This design was run with a modified .lib file in place of the original IHP SG13G2 PDK's. Gate delays, capacitances and power were changed (see the excerpt below), so these are not the results of the original IHP SG13G2. The PDK's .lef, .gds and wire RC files are unchanged.

==> src/rtl/fft_seq_pkg.sv <==
// Shared types and helpers for the FFT frame sequencer.
package fft_seq_pkg;

  localparam int DEF_N           = 8;
  localparam int DEF_W           = 32;
  localparam int DEF_FFT_LATENCY = 20;

  typedef enum logic [1:0] {LOAD, RUN, UNLOAD} seq_state_t;

  typedef struct packed {
    logic signed [DEF_W-1:0] re;
    logic signed [DEF_W-1:0] im;
  } cplx_t;

  // Reverses the low 'bits' bits of v; anything above them is dropped.
  function automatic logic [31:0] bitrev(input logic [31:0] v, input int bits);
    logic [31:0] r;
    r = '0;
    for (int i = 0; i < 32; i++) begin
      if (i < bits) r[bits-1-i] = v[i];
    end
    return r;
  endfunction

endpackage

==> src/rtl/fft_seq_latency_timer.sv <==
// Loadable down-counter that times how long the FFT core stays enabled.
module fft_seq_latency_timer
  import fft_seq_pkg::*;
#(
  parameter int WIDTH = 5
) (
  input  logic             clk,
  input  logic             reset,
  input  logic             load,
  input  logic [WIDTH-1:0] load_value,
  input  logic             count,
  output logic             zero
);

  logic [WIDTH-1:0] value;

  // Saturates at zero so a lingering count cannot wrap back to the top.
  always_ff @(posedge clk) begin
    if (reset)                value <= '0;
    else if (load)            value <= load_value;
    else if (count && !zero)  value <= value - WIDTH'(1);
  end

  assign zero = (value == '0);

endmodule

==> src/rtl/fft_frame_sequencer.sv <==
// Serial-to-parallel frame sequencer around the 8-point CORDIC FFT core.
// Define FFT_FRAME_SEQUENCER_BITREV_EN to emit results in bit-reversed lane order.
module fft_frame_sequencer
  import fft_seq_pkg::*;
#(
  parameter int N           = DEF_N,
  parameter int W           = DEF_W,
  parameter int FFT_LATENCY = DEF_FFT_LATENCY
) (
  input  logic                clk,
  input  logic                reset,
  input  logic                s_valid,
  output logic                s_ready,
  input  logic signed [W-1:0] s_re,
  input  logic signed [W-1:0] s_im,
  output logic                fft_en,
  output logic [N*W-1:0]      fft_x,
  output logic [N*W-1:0]      fft_y,
  input  logic [N*W-1:0]      fft_xout,
  input  logic [N*W-1:0]      fft_yout,
  output logic                m_valid,
  input  logic                m_ready,
  output logic signed [W-1:0] m_re,
  output logic signed [W-1:0] m_im,
  output logic                m_last,
  output logic                busy
);

  localparam int IW = $clog2(N);
  localparam int TW = $clog2(FFT_LATENCY + 1);
  localparam logic [IW-1:0] LAST       = IW'(N - 1);
  localparam logic [TW-1:0] TIMER_INIT = TW'(FFT_LATENCY - 1);

  seq_state_t state, state_next;

  logic [IW-1:0]         idx, oidx, oidx_inc;
  logic [N-1:0][W-1:0]   ibuf_re, ibuf_im;
  logic [N-1:0][W-1:0]   obuf_re, obuf_im;
  logic [N-1:0][W-1:0]   xout_lanes, yout_lanes;
  logic                  in_fire, frame_in_done, out_fire, timer_zero;

  function automatic logic [IW-1:0] lane_order(input logic [IW-1:0] i);
    logic [31:0] r;
`ifdef FFT_FRAME_SEQUENCER_BITREV_EN
    r = bitrev(32'(i), IW);
`else
    r = 32'(i);
`endif
    return r[IW-1:0];
  endfunction

  assign in_fire       = s_valid && s_ready && (state == LOAD);
  assign frame_in_done = in_fire && (idx == LAST);
  assign out_fire      = m_valid && m_ready;
  assign oidx_inc      = oidx + IW'(1);
  assign xout_lanes    = fft_xout;
  assign yout_lanes    = fft_yout;
  assign fft_x         = ibuf_re;
  assign fft_y         = ibuf_im;
  assign busy          = (state != LOAD);

  fft_seq_latency_timer #(.WIDTH(TW)) u_timer (
    .clk        (clk),
    .reset      (reset),
    .load       (frame_in_done),
    .load_value (TIMER_INIT),
    .count      (state == RUN),
    .zero       (timer_zero)
  );

  always_ff @(posedge clk) begin
    if (reset) state <= LOAD;
    else       state <= state_next;
  end

  always_comb begin
    state_next = state;
    case (state)
      LOAD:    if (frame_in_done)       state_next = RUN;
      RUN:     if (timer_zero)          state_next = UNLOAD;
      UNLOAD:  if (out_fire && m_last)  state_next = LOAD;
      default:                          state_next = LOAD;
    endcase
  end

  // s_ready is registered from the current state, which leaves one idle
  // LOAD cycle after each frame before the next sample can be taken.
  always_ff @(posedge clk) begin
    if (reset) begin
      idx     <= '0;
      oidx    <= '0;
      s_ready <= 1'b0;
      fft_en  <= 1'b0;
      m_valid <= 1'b0;
      m_last  <= 1'b0;
      m_re    <= '0;
      m_im    <= '0;
      ibuf_re <= '0;
      ibuf_im <= '0;
      obuf_re <= '0;
      obuf_im <= '0;
    end else begin
      s_ready <= (state == LOAD) && !frame_in_done;
      case (state)
        LOAD: begin
          if (in_fire) begin
            ibuf_re[idx] <= s_re;
            ibuf_im[idx] <= s_im;
            idx          <= (idx == LAST) ? '0 : idx + IW'(1);
            if (idx == LAST) fft_en <= 1'b1;
          end
        end
        RUN: begin
          // The first result bypasses obuf so m_valid can rise right after capture.
          if (timer_zero) begin
            fft_en  <= 1'b0;
            obuf_re <= xout_lanes;
            obuf_im <= yout_lanes;
            oidx    <= '0;
            m_valid <= 1'b1;
            m_last  <= 1'b0;
            m_re    <= xout_lanes[lane_order('0)];
            m_im    <= yout_lanes[lane_order('0)];
          end
        end
        UNLOAD: begin
          if (out_fire) begin
            if (m_last) begin
              m_valid <= 1'b0;
              m_last  <= 1'b0;
              oidx    <= '0;
            end else begin
              oidx    <= oidx_inc;
              m_re    <= obuf_re[lane_order(oidx_inc)];
              m_im    <= obuf_im[lane_order(oidx_inc)];
              m_last  <= (oidx_inc == LAST);
            end
          end
        end
        default: ;
      endcase
    end
  end

endmodule
==> config.mk <==
export PLATFORM = ihp-sg13g2
export DESIGN_NAME = fft_frame_sequencer
export DESIGN_NICKNAME = d
export VERILOG_FILES = /design/src/rtl/fft_seq_pkg.sv /design/src/rtl/fft_seq_latency_timer.sv /design/src/rtl/fft_frame_sequencer.sv
export SDC_FILE = /design/constraint.sdc
export NUM_CORES = 2
export LEC_CHECK = 0
export BUFFER_PORTS_ARGS = -buffer_cell sg13g2_buf_1
export CORE_MARGIN = 24
export CORE_UTILIZATION = 42
export DETAILED_ROUTE_END_ITERATION = 12
export LIB_FILES = /design/modified/sg13g2_stdcell_typ_1p20V_25C.lib
export SLEW_MARGIN = 10
export SYNTH_ARGS = -nofsm -noshare
export SYNTH_HDL_FRONTEND = slang
export SYNTH_HIERARCHICAL = 1
export SYNTH_SLANG_ARGS = --single-unit
==> constraint.sdc <==
create_clock -name clk -period 2.1 [get_ports clk]
set_input_delay 0.105 -clock clk [delete_from_list [all_inputs] [get_ports clk]]
set_output_delay 0.105 -clock clk [all_outputs]
set_load 0.03 [all_outputs]
==> ihp-sg13g2_excerpts/config.mk <==
# Some lines of ihp-sg13g2/config.mk
# A value set with ?= is a default, which the design's own settings replace.
export DONT_USE_CELLS += \
sg13g2_lgcp_1 \
sg13g2_sighold \
sg13g2_slgcp_1 \
sg13g2_dfrbp_2
export IO_PLACER_V ?= Metal2
export IO_PLACER_H ?= Metal3
export MIN_ROUTING_LAYER    ?= Metal2
export MAX_ROUTING_LAYER    ?= Metal5
==> ihp-sg13g2_excerpts/tech.lef <==
# Some lines of ihp-sg13g2/lef/sg13g2_tech.lef
LAYER Metal2
  TYPE ROUTING ;
  DIRECTION VERTICAL ;
  PITCH 0.48 ;
  WIDTH 0.20 ;
END Metal2
LAYER Metal3
  TYPE ROUTING ;
  DIRECTION HORIZONTAL ;
  PITCH 0.42 ;
  WIDTH 0.20 ;
END Metal3
LAYER Metal4
  TYPE ROUTING ;
  DIRECTION VERTICAL ;
  PITCH 0.48 ;
  WIDTH 0.20 ;
END Metal4
LAYER Metal5
  TYPE ROUTING ;
  DIRECTION HORIZONTAL ;
  PITCH 0.42 ;
  WIDTH 0.20 ;
END Metal5
# Some lines of ihp-sg13g2/lef/sg13g2_stdcell.lef
SITE CoreSite
  CLASS CORE ;
  SIZE 0.48 BY 3.78 ;
END CoreSite
==> ihp-sg13g2_excerpts/setRC.tcl <==
# Some lines of ihp-sg13g2/setRC.tcl
# Resistance in kohm and capacitance in pF, per um of wire. Final timing uses extracted values instead.
set_layer_rc -layer Metal2 -resistance 2.53519E-03 -capacitance 1.69121E-04
set_layer_rc -layer Metal3 -resistance 1.54329E-03 -capacitance 1.82832E-04
set_layer_rc -layer Metal4 -resistance 6.31424E-04 -capacitance 1.66454E-04
set_layer_rc -layer Metal5 -resistance 6.84051E-04 -capacitance 8.57431E-05
set_wire_rc -signal -resistance 2.07259E-03 -capacitance 1.73072E-04
set_wire_rc -clock -resistance 2.48603E-03 -capacitance 1.44812E-04
==> ihp-sg13g2_excerpts/modified/cells.lib <==
/* modified .lib: these are not the original PDK's values */
/* Excerpt of the modified library that the flow read. It holds, for a selection of cell families,
   the type with the most total area after synthesis. Some cells of the worst setup path after
   synthesis are included. Some of that path's arcs have their delay table, with only the index
   points near the path's slews and loads. Where several tables fit an arc's edges, the slowest sets
   its delay; tables that set no delay on this path are left out. Further tables are examples, with
   their first few index points only. Other cells, attributes and tables are omitted. */
/* /design/modified/sg13g2_stdcell_typ_1p20V_25C.lib (modified) */
library (sg13g2_stdcell_typ_1p20V_25C) {
  delay_model : table_lookup;
  capacitive_load_unit (1,pf);
  leakage_power_unit : "1pW";
  time_unit : "1ns";
  voltage_unit : "1V";
  nom_voltage : 1.2;
  power_lut_template (POWER_7x7ds1) {
    variable_1 : input_transition_time;
    variable_2 : total_output_net_capacitance;
  }
  lu_table_template (TIMING_DELAY_7x7ds1) {
    variable_1 : input_net_transition;
    variable_2 : total_output_net_capacitance;
  }
  power_lut_template (passive_POWER_7x1ds1) {
    variable_1 : input_transition_time;
  }
  cell (sg13g2_a21o_1) {
    area : 12.7008;
    pin (X) {
      direction : "output";
      function : "((A1*A2)+B1)";
      timing () {
        related_pin : "B1";
        timing_sense : positive_unate;
        timing_type : combinational;
        when : "(A1 * !A2)";
        cell_rise (TIMING_DELAY_7x7ds1) {
          index_1 ("0.0186, 0.0966, 0.174");
          index_2 ("0.001, 0.0234");
          values ( \
            "0.0761672, 0.171622", \
            "0.125206, 0.222908", \
            "0.155808, 0.25687" \
          );
        }
      }
    }
    pin (A1) {
      direction : "input";
      capacitance : 0.0033698;
    }
    pin (A2) {
      direction : "input";
      capacitance : 0.0034811;
    }
    pin (B1) {
      direction : "input";
      capacitance : 0.00326322;
    }
  }
  cell (sg13g2_a21oi_1) {
    area : 9.072;
    cell_leakage_power : 111.043;
    pin (Y) {
      direction : "output";
      function : "!((A1*A2)+B1)";
      internal_power () {
        related_pin : "B1";
        rise_power (POWER_7x7ds1) {
          index_1 ("0.0186, 0.0966");
          index_2 ("0.001, 0.0234");
          values ( \
            "0.00174178, 0.0020893", \
            "0.00169561, 0.00189601" \
          );
        }
      }
    }
    pin (A1) {
      direction : "input";
      capacitance : 0.00373726;
    }
    pin (A2) {
      direction : "input";
      capacitance : 0.00378137;
    }
    pin (B1) {
      direction : "input";
      capacitance : 0.00356908;
    }
  }
  cell (sg13g2_and2_1) {
    area : 9.072;
    cell_leakage_power : 127.977;
    pin (X) {
      direction : "output";
      function : "(A*B)";
      timing () {
        related_pin : "A";
        timing_sense : positive_unate;
        timing_type : combinational;
        cell_rise (TIMING_DELAY_7x7ds1) {
          index_1 ("0.0186, 0.0966");
          index_2 ("0.001, 0.0234");
          values ( \
            "0.110717, 0.225587", \
            "0.164474, 0.280969" \
          );
        }
      }
    }
    pin (A) {
      direction : "input";
      capacitance : 0.00254256;
    }
    pin (B) {
      direction : "input";
      capacitance : 0.00253612;
    }
  }
  cell (sg13g2_buf_1) {
    area : 7.2576;
    cell_leakage_power : 76.1187;
    pin (X) {
      direction : "output";
      function : "A";
    }
    pin (A) {
      direction : "input";
      capacitance : 0.00205968;
    }
  }
  cell (sg13g2_buf_4) {
    area : 14.5152;
    pin (X) {
      direction : "output";
      function : "A";
      timing () {
        related_pin : "A";
        timing_sense : positive_unate;
        timing_type : combinational;
        cell_fall (TIMING_DELAY_7x7ds1) {
          index_1 ("0.0186, 0.0966, 0.174");
          index_2 ("0.001, 0.0936");
          values ( \
            "0.0793046, 0.16084", \
            "0.126803, 0.20962", \
            "0.158147, 0.243613" \
          );
        }
      }
    }
    pin (A) {
      direction : "input";
      capacitance : 0.00336896;
    }
  }
  cell (sg13g2_dfrbpq_1) {
    area : 48.9888;
    cell_leakage_power : 296.099;
    pin (Q) {
      direction : "output";
      function : "IQ";
      timing () {
        related_pin : "CLK";
        timing_sense : non_unate;
        timing_type : rising_edge;
        cell_fall (TIMING_DELAY_7x7ds1) {
          index_1 ("0.0186, 0.0966, 0.174");
          index_2 ("0.001, 0.0234, 0.039");
          values ( \
            "0.141942, 0.192389, 0.224233", \
            "0.176542, 0.227105, 0.259075", \
            "0.199803, 0.250338, 0.282273" \
          );
        }
      }
    }
    pin (CLK) {
      direction : "input";
      capacitance : 0.00238192;
      internal_power () {
        rise_power (passive_POWER_7x1ds1) {
          index_1 ("0.0186, 0.0966");
          values ( \
            "0.0100526, 0.00970106" \
          );
        }
      }
    }
    pin (D) {
      direction : "input";
      capacitance : 0.00122087;
    }
    pin (RESET_B) {
      direction : "input";
      capacitance : 0.00437453;
    }
    ff (IQ,IQN) {
      clear : "RESET_B'";
      clocked_on : "CLK";
      next_state : "D";
    }
  }
  cell (sg13g2_inv_1) {
    area : 5.4432;
    cell_leakage_power : 37.8019;
    pin (Y) {
      direction : "output";
      function : "!(A)";
      timing () {
        related_pin : "A";
        timing_sense : negative_unate;
        timing_type : combinational;
        cell_rise (TIMING_DELAY_7x7ds1) {
          index_1 ("0.0186, 0.0966");
          index_2 ("0.001, 0.0234, 0.039");
          values ( \
            "0.0205647, 0.0848969, 0.128137", \
            "0.0398334, 0.127379, 0.172342" \
          );
        }
      }
    }
    pin (A) {
      direction : "input";
      capacitance : 0.00306817;
    }
  }
  cell (sg13g2_mux4_1) {
    area : 38.1024;
    cell_leakage_power : 292.934;
    pin (X) {
      direction : "output";
      function : "(A0*(!S0*!S1))+(A1*(S0*!S1))+(A2*(!S0*S1))+(A3*(S0*S1))";
      timing () {
        related_pin : "A0";
        timing_sense : positive_unate;
        timing_type : combinational;
        cell_rise (TIMING_DELAY_7x7ds1) {
          index_1 ("0.0186, 0.0966, 0.174");
          index_2 ("0.001, 0.0234");
          values ( \
            "0.125119, 0.197629", \
            "0.155106, 0.227739", \
            "0.180183, 0.253679" \
          );
        }
      }
    }
    pin (A0) {
      direction : "input";
      capacitance : 0.00314411;
    }
    pin (A1) {
      direction : "input";
      capacitance : 0.00311851;
    }
    pin (A2) {
      direction : "input";
      capacitance : 0.00314259;
    }
    pin (A3) {
      direction : "input";
      capacitance : 0.00321238;
    }
    pin (S0) {
      direction : "input";
      capacitance : 0.00932112;
    }
    pin (S1) {
      direction : "input";
      capacitance : 0.0056704;
    }
  }
  cell (sg13g2_nand2_1) {
    area : 7.2576;
    cell_leakage_power : 77.9958;
    pin (Y) {
      direction : "output";
      function : "!(A*B)";
      internal_power () {
        related_pin : "B";
        rise_power (POWER_7x7ds1) {
          index_1 ("0.0186, 0.0966");
          index_2 ("0.001, 0.0234");
          values ( \
            "0.00199488, 0.00214576", \
            "0.00183887, 0.00200654" \
          );
        }
      }
    }
    pin (A) {
      direction : "input";
      capacitance : 0.00303023;
    }
    pin (B) {
      direction : "input";
      capacitance : 0.00312703;
    }
  }
  cell (sg13g2_nand3b_1) {
    area : 12.7008;
    pin (Y) {
      direction : "output";
      function : "!(!A_N*B*C)";
      timing () {
        related_pin : "B";
        timing_sense : negative_unate;
        timing_type : combinational;
        cell_fall (TIMING_DELAY_7x7ds1) {
          index_1 ("0.0186, 0.0966, 0.174, 0.3294");
          index_2 ("0.001, 0.0234");
          values ( \
            "0.0528576, 0.180875", \
            "0.0761662, 0.212383", \
            "0.0921349, 0.241618", \
            "0.11401, 0.292077" \
          );
        }
      }
    }
    pin (A_N) {
      direction : "input";
      capacitance : 0.00233369;
    }
    pin (B) {
      direction : "input";
      capacitance : 0.00312174;
    }
    pin (C) {
      direction : "input";
      capacitance : 0.00313933;
    }
  }
  cell (sg13g2_nor3_1) {
    area : 9.072;
    cell_leakage_power : 77.0181;
    pin (Y) {
      direction : "output";
      function : "!(A+B+C)";
    }
    pin (A) {
      direction : "input";
      capacitance : 0.00319164;
    }
    pin (B) {
      direction : "input";
      capacitance : 0.0032036;
    }
    pin (C) {
      direction : "input";
      capacitance : 0.00307269;
    }
  }
  cell (sg13g2_nor4_2) {
    area : 21.7728;
    pin (Y) {
      direction : "output";
      function : "!(A+B+C+D)";
      timing () {
        related_pin : "A";
        timing_sense : negative_unate;
        timing_type : combinational;
        cell_rise (TIMING_DELAY_7x7ds1) {
          index_1 ("0.0186, 0.0966");
          index_2 ("0.001, 0.0468");
          values ( \
            "0.122324, 0.424725", \
            "0.150326, 0.453332" \
          );
        }
      }
    }
    pin (A) {
      direction : "input";
      capacitance : 0.00610441;
    }
    pin (B) {
      direction : "input";
      capacitance : 0.00606019;
    }
    pin (C) {
      direction : "input";
      capacitance : 0.00601238;
    }
    pin (D) {
      direction : "input";
      capacitance : 0.00586601;
    }
  }
  cell (sg13g2_o21ai_1) {
    area : 9.072;
    cell_leakage_power : 62.0536;
    pin (Y) {
      direction : "output";
      function : "!((A1+A2)*B1)";
      timing () {
        related_pin : "B1";
        timing_sense : negative_unate;
        timing_type : combinational;
        when : "(!A1 * A2)";
        cell_rise (TIMING_DELAY_7x7ds1) {
          index_1 ("0.0186, 0.0966");
          index_2 ("0.001, 0.0234");
          values ( \
            "0.0427244, 0.169297", \
            "0.081487, 0.240027" \
          );
        }
      }
    }
    pin (A1) {
      direction : "input";
      capacitance : 0.00387728;
    }
    pin (A2) {
      direction : "input";
      capacitance : 0.00384169;
    }
    pin (B1) {
      direction : "input";
      capacitance : 0.00369107;
    }
  }
  cell (sg13g2_or2_1) {
    area : 9.072;
    pin (X) {
      direction : "output";
      function : "(A+B)";
      timing () {
        related_pin : "A";
        timing_sense : positive_unate;
        timing_type : combinational;
        cell_fall (TIMING_DELAY_7x7ds1) {
          index_1 ("0.0186, 0.0966, 0.174");
          index_2 ("0.001, 0.0234");
          values ( \
            "0.08531, 0.144786", \
            "0.112321, 0.172553", \
            "0.131187, 0.192968" \
          );
        }
      }
    }
    pin (A) {
      direction : "input";
      capacitance : 0.00278969;
    }
    pin (B) {
      direction : "input";
      capacitance : 0.00259575;
    }
  }
  cell (sg13g2_or4_2) {
    area : 16.3296;
    cell_leakage_power : 153.077;
    pin (X) {
      direction : "output";
      function : "(A+B+C+D)";
    }
    pin (A) {
      direction : "input";
      capacitance : 0.00290175;
    }
    pin (B) {
      direction : "input";
      capacitance : 0.0028195;
    }
    pin (C) {
      direction : "input";
      capacitance : 0.00278375;
    }
    pin (D) {
      direction : "input";
      capacitance : 0.00268721;
    }
  }
  cell (sg13g2_tiehi) {
    area : 7.2576;
    cell_leakage_power : 51.0982;
    pin (L_HI) {
      direction : "output";
      function : "1";
    }
  }
  cell (sg13g2_xnor2_1) {
    area : 14.5152;
    cell_leakage_power : 109.07;
    pin (Y) {
      direction : "output";
      function : "!(A^B)";
      timing () {
        related_pin : "A";
        timing_sense : non_unate;
        timing_type : combinational;
        cell_rise (TIMING_DELAY_7x7ds1) {
          index_1 ("0.0186, 0.0966");
          index_2 ("0.001, 0.0234, 0.039");
          values ( \
            "0.0859458, 0.294536, 0.436628", \
            "0.129462, 0.345361, 0.488029" \
          );
        }
      }
    }
    pin (A) {
      direction : "input";
      capacitance : 0.0047223;
    }
    pin (B) {
      direction : "input";
      capacitance : 0.00427418;
    }
  }
}
The following results are with the modified .lib, not the original.
# == Word-level counts from Yosys, hierarchy flattened ==
# Cells that the tools add are included.
# word_totals
regBits,1105
inputBits,580
out_inout_bits,581
# op_classes
n_addsub,3
magnitude_cmp,3
n_eq_ne,12
muxes,38
n_reduce_logical,24
# op_table
op,n
256-bit bitwise mux,2
32-bit 2-to-1 mux,9
32-bit binary-select mux with 3-bit select,2
32-bit case mux with 2 select lines,2
32-bit demux with 3-bit select,1
"2-bit inequality test, second input constant",7
3-bit 2-to-1 mux,4
4-bit AND reduction,3
5-bit 2-to-1 mux,2
1-bit logical AND,8
"3-bit by 4-bit less-than comparator with 1-bit output, second input constant",2
1-bit 2-to-1 mux,8
2-bit nonzero test,4
"3-bit by 1-bit adder with 3-bit output, second input constant",2
"3-bit == test, second input constant",2
2-bit 2-to-1 mux,3
1-bit case mux with 2 select lines,3
2-bit case mux with 3 select lines,1
3-bit case mux with 2 select lines,1
3-bit AND reduction,2
5-bit zero test,1
"5-bit by 1-bit subtractor with 5-bit output, second input constant",1
2-bit AND reduction,2
"3-bit by 1-bit >= comparator with 1-bit output, second input constant",1
6 further kinds,7

# == Logic depth before layout (Yosys ltp) ==
# logic_depth
ltp_word,6
depth_mapped,12

# == Cells and area by module ==
# The synthesis kept the hierarchy.
# modules_own_cells
mod,n_inst,cells_each,area_each_um2,seq_area_each_um2
fft_frame_sequencer,1,5221,93681.1,53887.7
fft_seq_latency_timer,1,37,553.4,244.9

# == Worst setup path before layout ==
# No wires, ideal clock.
# synth_path
path_kind,register -> register
start,register u_timer.value[4]
end,register m_im[16]
arrival_ns,1.635
t_required_ns,1.989
slack_ns,0.355
path_stages_with_launch,13
path_buffers,5
synth_period_minus_slack_ns,1.745
path_cell_list,dfrbpq_1 -> or2_1 -> nor4_1 -> nand3b_1 -> buf_4 -> o21ai_1 -> buf_2 -> nand3b_1 -> buf_4 -> buf_16 -> buf_8 -> nor4_2 -> a21o_1
# synth_via
elab_chain_len,3
# synth_lines
item,line,text
from (decl),fft_seq_latency_timer.sv:15,logic [WIDTH-1:0] value;
from (signal assigned),fft_seq_latency_timer.sv:20,else if (load) value <= load_value;
from (signal assigned),fft_seq_latency_timer.sv:21,else if (count && !zero) value <= value - WIDTH'(1);
5-bit zero test,fft_seq_latency_timer.sv:24,assign zero = (value == '0);
via timer_zero,fft_frame_sequencer.sv:40,"logic in_fire, frame_in_done, out_fire, timer_zero;"
2-bit inequality test (no line),-,
4-bit AND reduction (no line),-,
to (signal assigned),fft_frame_sequencer.sv:123,m_im <= yout_lanes[lane_order('0)];
to (signal assigned),fft_frame_sequencer.sv:135,m_im <= obuf_im[lane_order(oidx_inc)];
to (decl),fft_frame_sequencer.sv:24,"output logic signed [W-1:0] m_im,"
# The timed path passes the listed nets, and every way through them passes these cells.
# A chain may end at the register's enable or synchronous reset.

# == Worst setup path in the final report ==
# layout_path
start,register state[1]
end,register obuf_im[192] in the netlist's numbering
# layout_via
elab_chain_len,2
# layout_lines
item,line,text
from (decl),fft_frame_sequencer.sv:34,"seq_state_t state, state_next;"
from (signal assigned),fft_frame_sequencer.sv:73,else state <= state_next;
2-bit by 1-bit == test with 1-bit output,fft_frame_sequencer.sv:104,case (state)
2-bit AND reduction (no line),-,
to (signal assigned),fft_frame_sequencer.sv:118,obuf_im <= yout_lanes;
to (decl),fft_frame_sequencer.sv:38,"logic [N-1:0][W-1:0] obuf_re, obuf_im;"
# Every way passes these cells.

# == Cells and area after synthesis, for the excerpt's cell types ==
# synth_cells_by_type
lib_cell,n,area_um2
dfrbpq_1,1105,54132.6
nand2_1,1991,14449.9
a21oi_1,981,8899.6
mux4_1,128,4877.1
buf_1,275,1995.8
nor3_1,133,1206.6
buf_4,79,1146.7
nor4_2,50,1088.6
a21o_1,66,838.3
o21ai_1,7,63.5
inv_1,11,59.9
and2_1,6,54.4
nand3b_1,3,38.1
xnor2_1,2,29.0
or4_2,1,16.3
tiehi,2,14.5
or2_1,1,9.1
types not in the excerpt (26),417,5314.3
total,5258,94234.4

# == Cell delays on the worst setup path before layout ==
# No wires, ideal clock.
# synth_launch
path_kind,register -> register
launch_clk_at_ns,0.0000
# synth_arcs
lib_cell,arc,edges,input_transition_ns,fanout,output_load_pF,cell_delay_ns,t_out_ns
dfrbpq_1,CLK to Q,rise to fall,0.0000,3,0.0082,0.1498,0.1498
or2_1,A to X,fall to fall,0.0322,4,0.0125,0.1207,0.2705
nor4_1,D to Y,fall to rise,0.0511,3,0.0089,0.1943,0.4648
nand3b_1,B to Y,rise to fall,0.2316,1,0.0032,0.1162,0.5809
buf_4,A to X,fall to fall,0.0752,6,0.0144,0.1257,0.7066
o21ai_1,B1 to Y,fall to rise,0.0355,1,0.0024,0.0596,0.7662
buf_2,A to X,rise to rise,0.1111,5,0.0204,0.1630,0.9293
nand3b_1,B to Y,rise to fall,0.0706,1,0.0032,0.0817,1.0109
buf_4,A to X,fall to fall,0.0559,2,0.0185,0.1175,1.1285
buf_16,A to X,fall to fall,0.0385,9,0.0739,0.1087,1.2372
buf_8,A to X,fall to fall,0.0384,10,0.0618,0.1194,1.3565
nor4_2,A to Y,fall to rise,0.0494,1,0.0033,0.1489,1.5054
a21o_1,B1 to X,rise to rise,0.1042,1,0.0012,0.1291,1.6345
# synth_path_end
arrival_ns,1.6345
t_required_ns,1.9890
slack_ns,0.3545

The following results are with the modified .lib, not the original.
==> impl_metrics.ini <==
[power_and_ir_drop]
switchingPower_w = 0.00765
pwr-share-seq = 0.512
netSwitchingFraction = 0.150
ir_worst_vdd_uv = 32700
combPwrFrac = 0.045
power_density_nw_per_um2 = 388
total_power_w = 0.0509
pwr-share-clk = 0.443
power.leakage_nw = 5510
intPower_w = 0.0433

[floorplanning]
initial_core_util = 0.425
nWellTaps = 0
die-area_um2 = 272000
io-pin-count = 1161
core_area_um2 = 222000
rows = 124
die_w_um = 522
dieHeight_um = 522

[worst_setup_path]
reg2reg_depth = 8
crit_chain = buf_1 > nand3b_1 > buf_4 > buf_1 > buf_1 > buf_1 > nand2_1 > a21oi_1
start_kind = flip-flop
crit_path_end_kind = flip-flop
r2r_end = obuf_im[192]
r2r_start = state[1]
crit_buf_inv = 5
crit_path_max_incr_delay_ns = 0.27
path_max_fanout = 8
crit_slowest_cell = buf_1
critPathTopFamily = buffers and inverters
reg2reg_slack_ns = 0.10
critical_path_depth = 8
arrival_ns = 2.38
critPathMostFrequentCell = buf_1
critical_path_class = reg2reg
required_ns = 2.48

[place]
place_hpwl_mm = 229
portBuffers = 1160
pre_cts_ws_ns = -0.817
gp_congestion = 0.648

[synth]
ys_seq_area_frac = 0.574
synth_cells = 5258
yosysTopAreaCell = dfrbpq_1
ys_types = 43
synthesis.area_um2 = 94200
yosysTopAreaCellShare = 0.574
avgSynthCellArea_um2 = 17.9
synth_warnings = 4
yosys-top-cells-area = dfrbpq_1 (57%), nand2_1 (15%), a21oi_1 (9.4%), mux4_1 (5.2%), buf_1 (2.1%)
ys_ff_latch = 1105

[min_path]
min-delay-start = fft_xout[205]
worstHoldPathType = in2reg
hold_depth = 4
worstHoldEndpoint = obuf_re[205]

[grt]
grt_usage = 0.139
overflow = 0
grt_max_degree = 17
grt_pass1_wl_mm = 425
first_global_vias = 50000
antenna_found_initial = 3

[detailed_routing]
firstDrtPassIters = 7
vias_per_cell = 5.72
drt_iter0_markers = 3249
route.detailed.drc = 0
num_vias = 49000
drt-total-wl_mm = 305
drtAntennaViolNets = 0
post_drt_wl_per_cell_um = 35.5

[final_layout]
final_cell_mix = nand2_1 (1,990), buf_1 (1,720), tiehi (1,108)
final_nets = 9140
area_growth_pct = 39.1
drive_gt1_frac = 0.0727
mostFrequentLayoutCell = nand2_1
fill_cells = 11000

[clock_tree]
tritoncts = done
ctsLongestPathBuffers = 4
cts_buffers = 188
h-tree-depth = 5
clkTransAtPathRegs_ns = 0.03
clock-root-buffer = buf_16
clk_latency_ns = 0.54
clock_sinks = 1105

[run]
drv_cap = 0

[timing]
fin_skew_ns = 0.0223
period_needed_ns = 2.00
hold_violations = 0
tightestPinTransition_ns = 0.644
clock.fmax_ghz = 0.501
finalMaxSlewViolations = 0
layout_setup_ws_ns = 0.103
finalSetupViolations = 0
drv_fanout = 1
relSlewSlack = 0.743
fin_crit_sh = 0.951

[outcome]
violations = max-fanout violations
status = complete, but fails checks
[worst max path at each step]
stage                      from           end
2_1_floorplan  u_timer/value[4]      m_im[16]
3_3_place_gp   u_timer/value[4]  obuf_im[113]
3_5_place_dp   u_timer/value[4]  obuf_im[207]
4_1_cts        u_timer/value[4]   obuf_im[68]
5_1_grt                state[1]     fft_x[74]
6_report               state[1]  obuf_im[192]
[state kept, by name (all words and copies together), names as in the netlist]
register and cells:
obuf_re 256, m_last 1, fft_en 1, u_timer/value 5, s_ready 1, oidx 3
fft_y 256, m_re 32, m_valid 1, state 2, m_im 32, fft_x 256
obuf_im 256, idx 3
[per-stage QoR]
| step | std cells | TNS, ns | util | hold WS, ns | cell area [um^2] |
|---|---|---|---|---|---|
| after floorplan | 6365 | 0 | - | 0.160 | 102000 |
| after global placement | 7786 | -0.503 | 0.506 | 0.292 | 112000 |
| after detailed placement | 7791 | -58.10 | 0.507 | 0.297 | 112000 |
| after CTS | 8570 | 0 | 0.590 | 0.122 | 131000 |
| after global routing | 8572 | -0.00783 | 0.591 | 0.153 | 131000 |
| final | 8572 | 0 | 0.591 | 0.248 | 131000 |
[layout make-up]
cell class | instances | area, um^2 | share of cell area
inverters | 13 | 78.0 | 0.000595
clock buffers | 201 | 9080 | 0.0693
repair buffers | 2528 | 25500 | 0.194
tie cells | 1110 | 8060 | 0.0615
flip-flops and latches | 1105 | 54100 | 0.413
multi-input cells | 3614 | 34200 | 0.261
diodes | 1 | 5.44 | 0.0000415
[power groups by stage]
stage / sequential (W) / combinational, W / clock [W]
global placement: 0.0263 / 0.00141 / 0
global route: 0.0261 / 0.00245 / 0.0234
finish: 0.0261 / 0.00231 / 0.0226
floorplan: 0.0264 / 0.000617 / 0
detailed placement: 0.0263 / 0.00141 / 0
CTS: 0.0261 / 0.00217 / 0.0225
[what timing repair did]
action / in CTS / in global routing
endpoints found under the hold margin: 1057 / 0
hold buffers: 579 / 0
gates resized for setup: 10 / 33
setup endpoints to repair: 223 / 199
pin swaps: 0 / 3
setup buffers: 0 / 1
[logic make-up after synthesis]
group                  count (synthesis)  share of synthesized area
XOR/XNOR                               4                   0.000616
flip-flops                          1105                      0.574
buffers and inverters                536                     0.0624
multiplexers                         130                     0.0522
AND/OR/NAND/NOR                     2366                      0.197
other                                  3                   0.000231
AO/OA/AOI/OAI                       1114                      0.113
[worst reg2reg max path: stages (launching register included)]
cell	delay [ns]
dfrbpq_1	0.18
buf_1	0.18
nand3b_1	0.13
buf_4	0.24
buf_1	0.28
buf_1	0.24
buf_1	0.26
nand2_1	0.12
a21oi_1	0.20
[routing by layer]
| layer | wire length (um) | vias up | global-route usage |
|---|---|---|---|
| Metal3 | 151000 | 1807 | 0.249 |
| Metal1 | - | 24000 | - |
| Metal4 | 16400 | 57 | 0.0115 |
| Metal2 | 136000 | 23200 | 0.298 |
| Metal5 | 934 | - | 0.00154 |
[synth_stat cells]
library cell / number
a21o_1: 66
a21oi_1: 981
a21oi_2: 56
a221oi_1: 2
a22oi_1: 2
and2_1: 6
and3_1: 2
and3_2: 1
and4_1: 1
buf_1: 275
buf_16: 13
buf_2: 111
buf_4: 79
buf_8: 45
dfrbpq_1: 1105
inv_1: 11
inv_2: 1
inv_4: 1
mux2_1: 1
mux2_2: 1
mux4_1: 128
nand2_1: 1991
nand2_2: 71
nand2b_1: 1
nand2b_2: 1
nand3_1: 6
nand3b_1: 3
nand4_1: 1
nor2_1: 74
nor2_2: 2
nor2b_1: 3
nor3_1: 133
nor4_1: 16
nor4_2: 50
o21ai_1: 7
or2_1: 1
or2_2: 1
or4_1: 1
or4_2: 1
tiehi: 2
tielo: 1
xnor2_1: 2
xor2_1: 2
(Power assumes the default switching activity.)
